===== src/rtl/serializer_pkg.sv =====
// Shared types and helpers for the parallel-to-serial feeder.
// Latency: n/a (package only).
// Backpressure: n/a (package only).
package serializer_pkg;

    // Widest word the serializer is built for; bit_sel works on this width.
    localparam int MAX_WIDTH     = 32;
    localparam int DEFAULT_WIDTH = 8;

    typedef enum logic {
        IDLE  = 1'b0,
        SHIFT = 1'b1
    } state_t;

    // First bit to present for a word: bit width-1 when MSB first, else bit 0.
    // Callers zero-extend the word to MAX_WIDTH before passing it in.
    function automatic logic bit_sel(
        input logic [MAX_WIDTH-1:0] word,
        input int                   width,
        input logic                 msb_first
    );
        logic [4:0] top;
        top = 5'(width - 1);
        return msb_first ? word[top] : word[0];
    endfunction

endpackage


===== src/rtl/bit_serializer.sv =====
// Parallel-to-serial feeder: WIDTH-bit words in, gap-free 1 bit/clk stream out.
// Latency: first bit on out one cycle after the accept edge; WIDTH cycles per word.
// Backpressure: one word shifting plus one held; load_ready drops only while hold is full.
module bit_serializer
    import serializer_pkg::*;
#(
    parameter int WIDTH     = DEFAULT_WIDTH,
    parameter int MSB_FIRST = 1
) (
    input  logic             clk,
    input  logic             reset,
    input  logic             load_valid,
    input  logic [WIDTH-1:0] load_data,
    output logic             load_ready,
    output logic             out,
    output logic             out_valid,
    output logic             out_last
);

    localparam int               CW       = (WIDTH > 1) ? $clog2(WIDTH) : 1;
    localparam logic [CW-1:0]    CNT_MAX  = CW'(WIDTH - 1);
    localparam logic [CW-1:0]    CNT_ONE  = CW'(1);
    localparam logic             MSB_BIT  = (MSB_FIRST != 0);

    state_t            state;
    logic [WIDTH-1:0]  sh;
    logic [CW-1:0]     cnt;     // bits remaining after the one on out
    logic [WIDTH-1:0]  hold;
    logic              hold_full;
    logic [WIDTH-1:0]  sh_adv;
    logic              accept;

    // Ready comes from registers only, so upstream never sees a valid->ready path.
    assign load_ready = !hold_full;
    assign accept     = load_valid && load_ready;

    // Shift register contents after advancing one bit in the configured direction.
    always_comb begin
        sh_adv = sh;
        if (MSB_BIT) begin
            sh_adv = {sh[WIDTH-2:0], 1'b0};
        end else begin
            sh_adv = {1'b0, sh[WIDTH-1:1]};
        end
    end

    // Control FSM with registered serial outputs; hold->sh refill takes priority
    // over a fresh accept so words leave in acceptance order.
    always_ff @(posedge clk or negedge reset) begin
        if (!reset) begin
            state     <= IDLE;
            sh        <= '0;
            cnt       <= '0;
            hold      <= '0;
            hold_full <= 1'b0;
            out       <= 1'b0;
            out_valid <= 1'b0;
            out_last  <= 1'b0;
        end else begin
            case (state)
                IDLE: begin
                    if (accept) begin
                        sh        <= load_data;
                        cnt       <= CNT_MAX;
                        state     <= SHIFT;
                        out       <= bit_sel(MAX_WIDTH'(load_data), WIDTH, MSB_BIT);
                        out_valid <= 1'b1;
                        out_last  <= 1'b0;
                    end
                end
                SHIFT: begin
                    if (cnt != '0) begin
                        // Mid-word: advance, and park any new word in hold.
                        sh       <= sh_adv;
                        cnt      <= cnt - CNT_ONE;
                        out      <= bit_sel(MAX_WIDTH'(sh_adv), WIDTH, MSB_BIT);
                        out_last <= (cnt == CNT_ONE);
                        if (accept) begin
                            hold      <= load_data;
                            hold_full <= 1'b1;
                        end
                    end else if (hold_full) begin
                        // Last bit on the line: splice in the held word, no gap.
                        sh        <= hold;
                        hold_full <= 1'b0;
                        cnt       <= CNT_MAX;
                        out       <= bit_sel(MAX_WIDTH'(hold), WIDTH, MSB_BIT);
                        out_last  <= 1'b0;
                    end else if (accept) begin
                        // Word arriving exactly at the boundary goes straight to sh.
                        sh       <= load_data;
                        cnt      <= CNT_MAX;
                        out      <= bit_sel(MAX_WIDTH'(load_data), WIDTH, MSB_BIT);
                        out_last <= 1'b0;
                    end else begin
                        state     <= IDLE;
                        out       <= 1'b0;
                        out_valid <= 1'b0;
                        out_last  <= 1'b0;
                    end
                end
                default: begin
                    state     <= IDLE;
                    out       <= 1'b0;
                    out_valid <= 1'b0;
                    out_last  <= 1'b0;
                end
            endcase
        end
    end

endmodule


===== config.mk =====
export PLATFORM = ihp-sg13g2
export DESIGN_NAME = bit_serializer
export DESIGN_NICKNAME = d
export VERILOG_FILES = /design/src/rtl/serializer_pkg.sv /design/src/rtl/bit_serializer.sv
export SDC_FILE = /design/constraint.sdc
export NUM_CORES = 1
export LEC_CHECK = 0
export BUFFER_PORTS_ARGS = -buffer_cell sg13g2_buf_4
export CAP_MARGIN = 10
export CORE_MARGIN = 35
export CORE_UTILIZATION = 45
export CTS_BUF_LIST = sg13g2_buf_4 sg13g2_buf_8
export CTS_CLUSTER_SIZE = 7
export DETAILED_ROUTE_END_ITERATION = 8
export HOLD_SLACK_MARGIN = 0.1
export PLACE_DENSITY = 0.66
export SLEW_MARGIN = 20
export SYNTH_ARGS = -nofsm -noshare
export SYNTH_HDL_FRONTEND = slang
export SYNTH_SLANG_ARGS = --single-unit

===== constraint.sdc =====
create_clock -name clk -period 1.75 [get_ports clk]
set_input_delay 0.2625 -clock clk [delete_from_list [all_inputs] [get_ports clk]]
set_output_delay 0.2625 -clock clk [all_outputs]
set_load 0.03 [all_outputs]

==> results.sh, run 1 <==
export IMPL_start_util_pct=50.0
export IMPL_final_nets=138
export IMPL_ios=15
export IMPL_fin_crit_ns=1.10
export IMPL_track_usage_pct=2.41
export IMPL_firstDrtPassIters=3
export IMPL_finalPower_w=0.00185
export IMPL_use_metal2_pct=5.64
export IMPL_viasPerCell=6.09
export IMPL_yosysTopAreaCellShare_pct=55.9
export IMPL_gp_congestion=0.477
export IMPL_ys_warn_count=1
export IMPL_syn_num_nets=115
export IMPL_grt_util_metal4_pct=0
export IMPL_hold_buffers=0
export IMPL_grt_ovfl_total=0
export IMPL_powerDensity_nw_per_um2=813
export IMPL_die_w_um=137
export IMPL_setup_viol=0
export IMPL_grt_busiest_layer="Metal2"
export IMPL_cp_required_ns=1.82
export IMPL_cts_buffers=5
export IMPL_clk_latency_ns=0.19
export IMPL_portBuffers=14
export IMPL_cts_resized=0
export IMPL_antenna_found_initial=0
export IMPL_syn2layout_area_growth_pct=12.9
export IMPL_reg2reg_slack_ns=0.65
export IMPL_intPower_w=0.00139
export IMPL_taps=0
export IMPL_finalClockSkew_ns=0.00315
export IMPL_htreeDepth=2
export IMPL_dieArea_um2=18800
export IMPL_cp_data_arrival_time_ns=1.17
export IMPL_cts_sinks=23
export IMPL_ys_seq_area_share_pct=55.9
export IMPL_outcome="completed"
export IMPL_grt_max_degree=9
export IMPL_worstSetupPathType="register to register"
export IMPL_drtIter0Drc=34
export IMPL_core_um2=4040
export IMPL_ys_flop_type="dfrbpq_1"
export IMPL_end_kind="register"
export IMPL_min_path_type="input pin to async pin"
export IMPL_fillCellCount=229
export IMPL_synth_largest_area_cell="dfrbpq_1"
export IMPL_fin_setup_tns_ns=0
export IMPL_r2r_end="sh[6]$_DFF_PN0_"
export IMPL_clkPwrFrac_pct=11.5
export IMPL_post_place_ws_ns=0.543
export IMPL_grtUsagemetal3_pct=4.14
export IMPL_rsz0062_at_grt="no"
export IMPL_drc=0
export IMPL_synth_common_cells="dfrbpq_1 (23), mux2_1 (15), nand2_1 (15)"
export IMPL_finalHoldViolCount=0
export IMPL_fmax_ghz=0.907
export IMPL_ys_ff_latch=23
export IMPL_num_vias=767
export IMPL_p_sw_w=0.000464
export IMPL_setup_ws_ns=0.648
export IMPL_yosys_cell_types_count=24
export IMPL_cts_tree="built"
export IMPL_clk_pin_slew_ns=0.04
export IMPL_synth_area_um2=2020
export IMPL_post_route_cells_drive_above_1_share_pct=18.3
export IMPL_dpl_hpwl_um=2590
export IMPL_post_cts_setup_buffer_count=0
export IMPL_worstSetupStartpointType="register"
export IMPL_rows=16
export IMPL_clock_path_buffers=2
export IMPL_p_seq_share_pct=61.1
export IMPL_fin_crit_sh_pct=63.0
export IMPL_worstMarginPinSlew_ns=0.234
export IMPL_wl_per_cell_um=26.7
export IMPL_ant_nets=0
export IMPL_clockRootBuffer="buf_4"
export IMPL_n_antenna_cell=0
export IMPL_floorplan_die_height_um=137
export IMPL_reg2reg_from="hold_full$_DFFE_PN0P_"
export IMPL_grt_pass1_wl_um=5190
export IMPL_combPwrFrac_pct=27.3
export IMPL_drv_cap=0
export IMPL_grt_pass1_vias=809
export IMPL_drv_fanout=0
export IMPL_post_synth_top_count_cell="dfrbpq_1"
export IMPL_relSlewSlack_pct=90.6
export IMPL_vdd_ir_drop_max_mv=9.78
export IMPL_drt_total_wl_um=3360
export IMPL_maxSlewViolCount=0
export IMPL_r2r_cells=5
export IMPL_power_leakage_nw=120
export IMPL_synth_area_top_cells="dfrbpq_1 (56%), mux2_1 (13%), a22oi_1 (5.9%)"
export IMPL_netSwitchingFraction_pct=25.0
export IMPL_cp_max_fo=8
export IMPL_synth_avg_cell_area_um2=19.4
export IMPL_synth_cells=104
==> layer usage <==
| metal | up-vias | wire length [µm] |
|---|---|---|
| Metal5 | - | 0 |
| Metal4 | 0 | 24 |
| Metal3 | 4 | 1540 |
| Metal2 | 340 | 1790 |
| Metal1 | 423 | - |
==> through the flow <==
| stage | instances | instance area (µm²) | hold slack, ns | util, % |
|---|---|---|---|---|
| finish | 126 | 2280 | 0.262 | 56.5 |
| floorplan | 104 | 2020 | 0.261 | - |
| global route | 126 | 2280 | 0.252 | 56.5 |
| global placement | 120 | 2200 | 0.272 | 54.5 |
| CTS | 126 | 2280 | 0.259 | 56.5 |
| detailed placement | 120 | 2200 | 0.273 | 54.5 |
==> power groups by stage <==
stage | Clock (W) | Sequential [W] | Combinational, W
floorplan | 0 | 0.00114 | 0.000381
global placement | 0 | 0.00114 | 0.000501
detailed placement | 0 | 0.00114 | 0.000507
CTS | 0.000218 | 0.00113 | 0.000515
global route | 0.000237 | 0.00115 | 0.000559
finish | 0.000214 | 0.00113 | 0.000506
==> state kept, by name, indices dropped and copies added, names as in the netlist <==
name	cells
out_last	1
state	1
out_valid	1
out	1
hold	8
sh	7
hold_full	1
cnt	3
==> layout by cell type (no fill, tap or decap), drive strengths merged <==
cell type / Yosys / final
mux2: 15 / 15
nor3: 3 / 3
or3: 1 / 1
o21ai: 5 / 5
a21oi: 3 / 3
nor2: 1 / 1
nand2b: 3 / 3
nor2b: 3 / 3
a221oi: 1 / 1
nor4: 1 / 1
a22oi: 11 / 11
dfrbpq: 23 / 23
nand2: 16 / 16
xor2: 1 / 1
inv: 10 / 11
buf: 4 / 25
or2: 1 / 1
and3: 1 / 1
nand4: 1 / 1
==> worst max path at each step <==
| stage | start | endpoint | slack [ns] | cells after the start |
|---|---|---|---|---|
| 3_5_place_dp | load_valid | sh[6]$_DFF_PN0_ | 0.54 | 6 |
| 3_3_place_gp | load_valid | sh[6]$_DFF_PN0_ | 0.58 | 6 |
| 4_1_cts | cnt[0]$_DFF_PN0_ | hold[1]$_DFFE_PN0P_ | 0.65 | 4 |
| 6_report | hold_full$_DFFE_PN0P_ | sh[6]$_DFF_PN0_ | 0.65 | 5 |
| 2_1_floorplan | load_valid | hold[0]$_DFFE_PN0P_ | 0.82 | 4 |
| 5_1_grt | hold_full$_DFFE_PN0P_ | sh[6]$_DFF_PN0_ | 0.56 | 5 |
==> final cells by class <==
cell class	instances	area (µm²)	area share [%]
clock inverter	1	5.44	0.239
inverter	10	54.4	2.39
sequential	23	1130	49.4
timing repair buffer	20	247	10.8
multi-input combinational	67	773	33.9
clock buffer	5	72.6	3.18
==> worst max-delay path, stage by stage, from the launching register on <==
cell and delay (ns):
dfrbpq_1 0.25, nor2b_2 0.22, buf_1 0.19, mux2_1 0.19
a22oi_1 0.07, nand2_1 0.07
==> cells by family after synthesis <==
group                  count (synthesis)  synth area share [%]
AO/OA/AOI/OAI                         20                  10.2
XOR/XNOR                               1                 0.720
buffers and inverters                 14                  5.85
AND/OR/NAND/NOR                       31                  13.9
flip-flops                            23                  55.9
multiplexers                          15                  13.5
Power figures use the tool's default switching activity.
==> run 2: changes to the inputs <==
- PLACE_DENSITY: 0.66 -> 0.69
- clock period: 1.75 -> 1 ns (I/O delays scaled with it)
==> run 2 against run 1 <==
Net effect: core utilization grew 1.7 points; total power rose by 78%; die area is the same; critical path type unchanged; highest routed layer unchanged.
==> results.sh, run 2 (synthesized netlist as in run 1, its figures left out) <==
export IMPL_outcome="completed"
export IMPL_syn2layout_area_growth_pct=16.4
export IMPL_multi_input_area_um2=773
export IMPL_powerDensity_nw_per_um2=1400
export IMPL_rsz0062_at_grt="no"
export IMPL_power_leakage_nw=120
export IMPL_min_path_type="input pin to register"
export IMPL_start_util_pct=50.0
export IMPL_cp_required_ns=1.07
export IMPL_num_vias=797
export IMPL_finalHoldViolCount=0
export IMPL_fmax_ghz=1.06
export IMPL_antenna_found_initial=0
export IMPL_slowest_delay_ns=0.27
export IMPL_setup_ws_ns=0.0606
export IMPL_portBuffers=14
export IMPL_clock_path_buffers=2
export IMPL_hold_path_startpoint="load_valid"
export IMPL_fillCellCount=210
export IMPL_crit_chain="nor4_1 -> nand2b_1 -> a22oi_1 -> nand2_1"
export IMPL_dpl_hpwl_um=2660
export IMPL_grt_ovfl_total=0
export IMPL_worstMarginPinSlew_ns=0.247
export IMPL_wl_metal2_um=1780
export IMPL_ant_nets=0
export IMPL_hold_depth=3
export IMPL_maxSlewViolCount=0
export IMPL_regMostFlops="hold"
export IMPL_post_place_ws_ns=0.0331
export IMPL_gp_congestion=0.478
export IMPL_drv_cap=0
export IMPL_worstSetupPathType="register to register"
export IMPL_clk_latency_ns=0.19
export IMPL_cts_tree="built"
export IMPL_fin_setup_tns_ns=0
export IMPL_fin_crit_ns=0.939
export IMPL_r2r_cells=4
export IMPL_wl_metal3_um=1530
export IMPL_crit_buf_inv=0
export IMPL_grt_pass1_vias=819
export IMPL_taps=0
export IMPL_fin_crit_sh_pct=93.9
export IMPL_cp_top_family="simple AND/OR/NAND/NOR gates"
export IMPL_drv_fanout=0
export IMPL_cts_sinks=23
export IMPL_clk_pin_slew_ns=0.05
export IMPL_floorplan_die_height_um=137
export IMPL_clockRootBuffer="buf_4"
export IMPL_core_um2=4040
export IMPL_regArea_um2=1130
export IMPL_relSlewSlack_pct=90.2
export IMPL_rows=16
export IMPL_n_antenna_cell=0
export IMPL_min_to="hold_full$_DFFE_PN0P_"
export IMPL_grt_pass1_wl_um=5160
export IMPL_cts_buffers=5
export IMPL_critical_path_slowest_cell="dfrbpq_1"
export IMPL_htreeDepth=2
export IMPL_cp_data_arrival_time_ns=1.01
export IMPL_reg2reg_from="hold_full$_DFFE_PN0P_"
export IMPL_r2r_end="sh[2]$_DFF_PN0_"
export IMPL_dieArea_um2=18800
export IMPL_reg2reg_slack_ns=0.06
export IMPL_biggestRegsByFlops="hold (8), sh (7), cnt (3)"
export IMPL_timing_hold_ws_ns=0.140
export IMPL_final_cell_mix="dfrbpq_1 (23), buf_4 (21), mux2_1 (15), nand2_1 (15)"
export IMPL_post_route_cells_drive_above_1_share_pct=20.3
export IMPL_viasPerCell=5.99
export IMPL_firstDrtPassIters=4
export IMPL_vdd_ir_drop_max_mv=7.47
export IMPL_track_usage_pct=2.44
export IMPL_drt_total_wl_um=3370
export IMPL_ios=15
export IMPL_largest_reg_flops=8
export IMPL_worstSetupStartpointType="register"
export IMPL_grt_max_degree=9
export IMPL_hold_buffers=0
export IMPL_die_w_um=137
export IMPL_drtIter0Drc=42
export IMPL_final_common_cell="dfrbpq_1"
export IMPL_finalClockSkew_ns=0.00487
export IMPL_drc=0
export IMPL_dr_wl_metal4_um=56
export IMPL_wl_per_cell_um=25.4
export IMPL_finalPower_w=0.00329
export IMPL_final_nets=145
export IMPL_end_kind="register"
export IMPL_cp_max_fo=8
export IMPL_setup_viol=0
run 2: area by class of cell:
| class | instances | area share, % |
|---|---|---|
| repair buffers | 27 | 13.4 |
| inverters | 10 | 2.32 |
| flip-flops and latches | 23 | 48.0 |
| clock inverters | 1 | 0.232 |
| multi-input cells | 67 | 32.9 |
| clock buffers | 5 | 3.09 |
run 2: how the worst max path moves through the flow:
stage	startpoint	endpoint	slack, ns	cells after the start
2_1_floorplan	cnt[0]$_DFF_PN0_	hold[0]$_DFFE_PN0P_	0.1	4
3_3_place_gp	load_valid	sh[6]$_DFF_PN0_	0.05	6
3_5_place_dp	load_valid	sh[6]$_DFF_PN0_	0.03	6
4_1_cts	cnt[1]$_DFF_PN0_	hold[1]$_DFFE_PN0P_	0.02	4
5_1_grt	state$_DFF_PN0_	cnt[2]$_DFF_PN0_	0.002	5
6_report	hold_full$_DFFE_PN0P_	sh[2]$_DFF_PN0_	0.06	4
run 2: worst register-to-register path: stages, from the launching register on:
cell and delay [ns]:
dfrbpq_1 0.27, nor4_1 0.07, nand2b_1 0.25, a22oi_1 0.16, nand2_1 0.07
run 2: what timing repair did:
| item | CTS | global route |
|---|---|---|
| setup buffers | 0 | 2 |
| setup endpoints to repair | 0 | 11 |
| gates resized for setup | 0 | 1 |
| hold endpoints to repair | 0 | 0 |
run 2: metal layers:
layer,GRT usage [%],share of wire [%]
Metal2,5.64,53
Metal3,4.27,45
Metal5,0,0
Metal4,0,1.7
run 2: where the power goes:
| group | switching (W) | internal (W) |
|---|---|---|
| registers | 0.000179 | 0.00180 |
| logic | 0.000453 | 0.000484 |
| clock network | 0.000192 | 0.000187 |
run 2: per-stage QoR:
stage	utilization [%]	instance area [µm²]	instances
floorplan	-	2020	104
global placement	55.5	2240	125
detailed placement	55.5	2240	125
CTS	57.4	2320	131
global route	58.2	2350	133
finish	58.2	2350	133
==> run 3: changes to the inputs <==
- GPL_TIMING_DRIVEN: unset -> 0
==> run 3 against run 2 <==
Net effect: core utilization is 2.1 points higher; setup slack worse by 0.020 ns; design area is 3.6% higher; critical endpoint is now sh[0]$_DFF_PN0_; highest routed layer unchanged.
==> results.sh, run 3 (synthesized netlist as in run 1, its figures left out) <==
export IMPL_rows=16
export IMPL_regArea_um2=1130
export IMPL_worstSetupPathType="register to register"
export IMPL_portBuffers=14
export IMPL_cp_max_fo=7
export IMPL_ant_nets=0
export IMPL_final_nets=151
export IMPL_firstDrtPassIters=4
export IMPL_worstMarginPinSlew_ns=0.239
export IMPL_dpl_hpwl_um=2630
export IMPL_final_common_cell="buf_4"
export IMPL_finalHoldViolCount=0
export IMPL_regMostFlops="hold"
export IMPL_vdd_ir_drop_max_mv=11.3
export IMPL_setup_viol=0
export IMPL_fin_setup_tns_ns=0
export IMPL_power_leakage_nw=117
export IMPL_rsz0062_at_grt="yes"
export IMPL_track_usage_pct=2.60
export IMPL_grt_pass1_vias=881
export IMPL_wl_per_cell_um=26.1
export IMPL_hold_path_startpoint="load_valid"
export IMPL_core_um2=4040
export IMPL_floorplan_die_height_um=137
export IMPL_cts_buffers=5
export IMPL_final_cell_mix="buf_4 (21), dfrbpq_1 (19), mux2_1 (15), nand2_1 (15), buf_1 (12)"
export IMPL_taps=0
export IMPL_largest_reg_flops=8
export IMPL_drt_total_wl_um=3630
export IMPL_fin_crit_ns=0.960
export IMPL_r2r_end="sh[0]$_DFF_PN0_"
export IMPL_dr_wl_metal4_um=44
export IMPL_grt_max_degree=9
export IMPL_r2r_cells=6
export IMPL_hold_depth=3
export IMPL_wl_metal2_um=1980
export IMPL_reg2reg_from="cnt[0]$_DFF_PN0_"
export IMPL_drtIter0Drc=35
export IMPL_cp_required_ns=1.08
export IMPL_outcome="completed"
export IMPL_die_w_um=137
export IMPL_viasPerCell=6.02
export IMPL_post_route_cells_drive_above_1_share_pct=24.5
export IMPL_multi_input_area_um2=773
export IMPL_drc=0
export IMPL_reg2reg_slack_ns=0.04
export IMPL_gp_congestion=0.477
export IMPL_maxSlewViolCount=0
export IMPL_clk_latency_ns=0.19
export IMPL_min_to="hold_full$_DFFE_PN0P_"
export IMPL_powerDensity_nw_per_um2=1410
export IMPL_cts_tree="built"
export IMPL_relSlewSlack_pct=90.5
export IMPL_syn2layout_area_growth_pct=20.6
export IMPL_num_vias=837
export IMPL_antenna_found_initial=0
export IMPL_start_util_pct=50.0
export IMPL_hold_buffers=0
export IMPL_fin_crit_sh_pct=96.0
export IMPL_grt_ovfl_total=0
export IMPL_htreeDepth=2
export IMPL_grt_pass1_wl_um=5580
export IMPL_biggestRegsByFlops="hold (8), sh (7), cnt (3)"
export IMPL_drv_cap=0
export IMPL_finalClockSkew_ns=0.00788
export IMPL_dieArea_um2=18800
export IMPL_ios=15
export IMPL_clk_pin_slew_ns=0.05
export IMPL_clockRootBuffer="buf_4"
export IMPL_end_kind="register"
export IMPL_drv_fanout=0
export IMPL_worstSetupStartpointType="register"
export IMPL_wl_metal3_um=1610
export IMPL_cts_sinks=23
export IMPL_finalPower_w=0.00343
export IMPL_clock_path_buffers=2
export IMPL_fillCellCount=207
export IMPL_fmax_ghz=1.04
export IMPL_cp_data_arrival_time_ns=1.04
export IMPL_min_path_type="input pin to register"
export IMPL_n_antenna_cell=0
## run 3: critical path: stages, from the launching register on
cell,delay (ns)
dfrbpq_2,0.22
nor3_2,0.14
buf_1,0.12
and3_1,0.12
buf_2,0.12
a22oi_1,0.09
inv_1,0.04
## run 3: power by group
group	total [W]	switching (W)	internal (W)
Clock	0.000384	0.000197	0.000187
Combinational	0.00105	0.000492	0.000554
Sequential	0.00200	0.000184	0.00181
## run 3: cell type report
| type | instances | area share (%) |
|---|---|---|
| inverter | 10 | 2.24 |
| sequential | 23 | 46.6 |
| clock inverter | 1 | 0.224 |
| buffer | 4 | 2.61 |
| timing repair buffer | 29 | 13.6 |
| clock buffer | 5 | 2.98 |
| multi-input combinational | 67 | 31.8 |
## run 3: stage by stage
stage / util [%] / std cells / cell area (µm²) / setup slack [ns] / hold WS, ns
CTS: 59.3 / 135 / 2390 / 0.0136 / 0.141
detailed placement: 56.1 / 124 / 2260 / -0.188 / 0.277
floorplan: - / 104 / 2020 / 0.0989 / 0.247
finish: 60.3 / 139 / 2430 / 0.0403 / 0.150
global placement: 55.0 / 118 / 2220 / -0.0699 / 0.267
global route: 60.3 / 139 / 2430 / -0.00843 / 0.145
## run 3: worst max path at each step
stage | start | endpoint
after floorplan | cnt[0]$_DFF_PN0_ | hold[0]$_DFFE_PN0P_
after global placement | cnt[0]$_DFF_PN0_ | hold[3]$_DFFE_PN0P_
after detailed placement | load_valid | sh[2]$_DFF_PN0_
after CTS | cnt[0]$_DFF_PN0_ | out$_DFFE_PN0P_
after global routing | cnt[0]$_DFF_PN0_ | sh[3]$_DFF_PN0_
final | cnt[0]$_DFF_PN0_ | sh[0]$_DFF_PN0_
## run 3: repair_timing
item                                   in CTS  in global routing
resized for setup                           2                  5
setup buffers                               5                  4
setup endpoints to repair                  15                 17
endpoints found under the hold margin       0                  0
pin swaps                                   2                  1
## run 3: per-layer routing
layer / share of wire (%) / track usage, % / vias up
Metal3: 44 / 4.43 / 10
Metal2: 54 / 6.14 / 374
Metal1: - / - / 453
Metal5: 0 / 0 / -
Metal4: 1.2 / 0 / 0
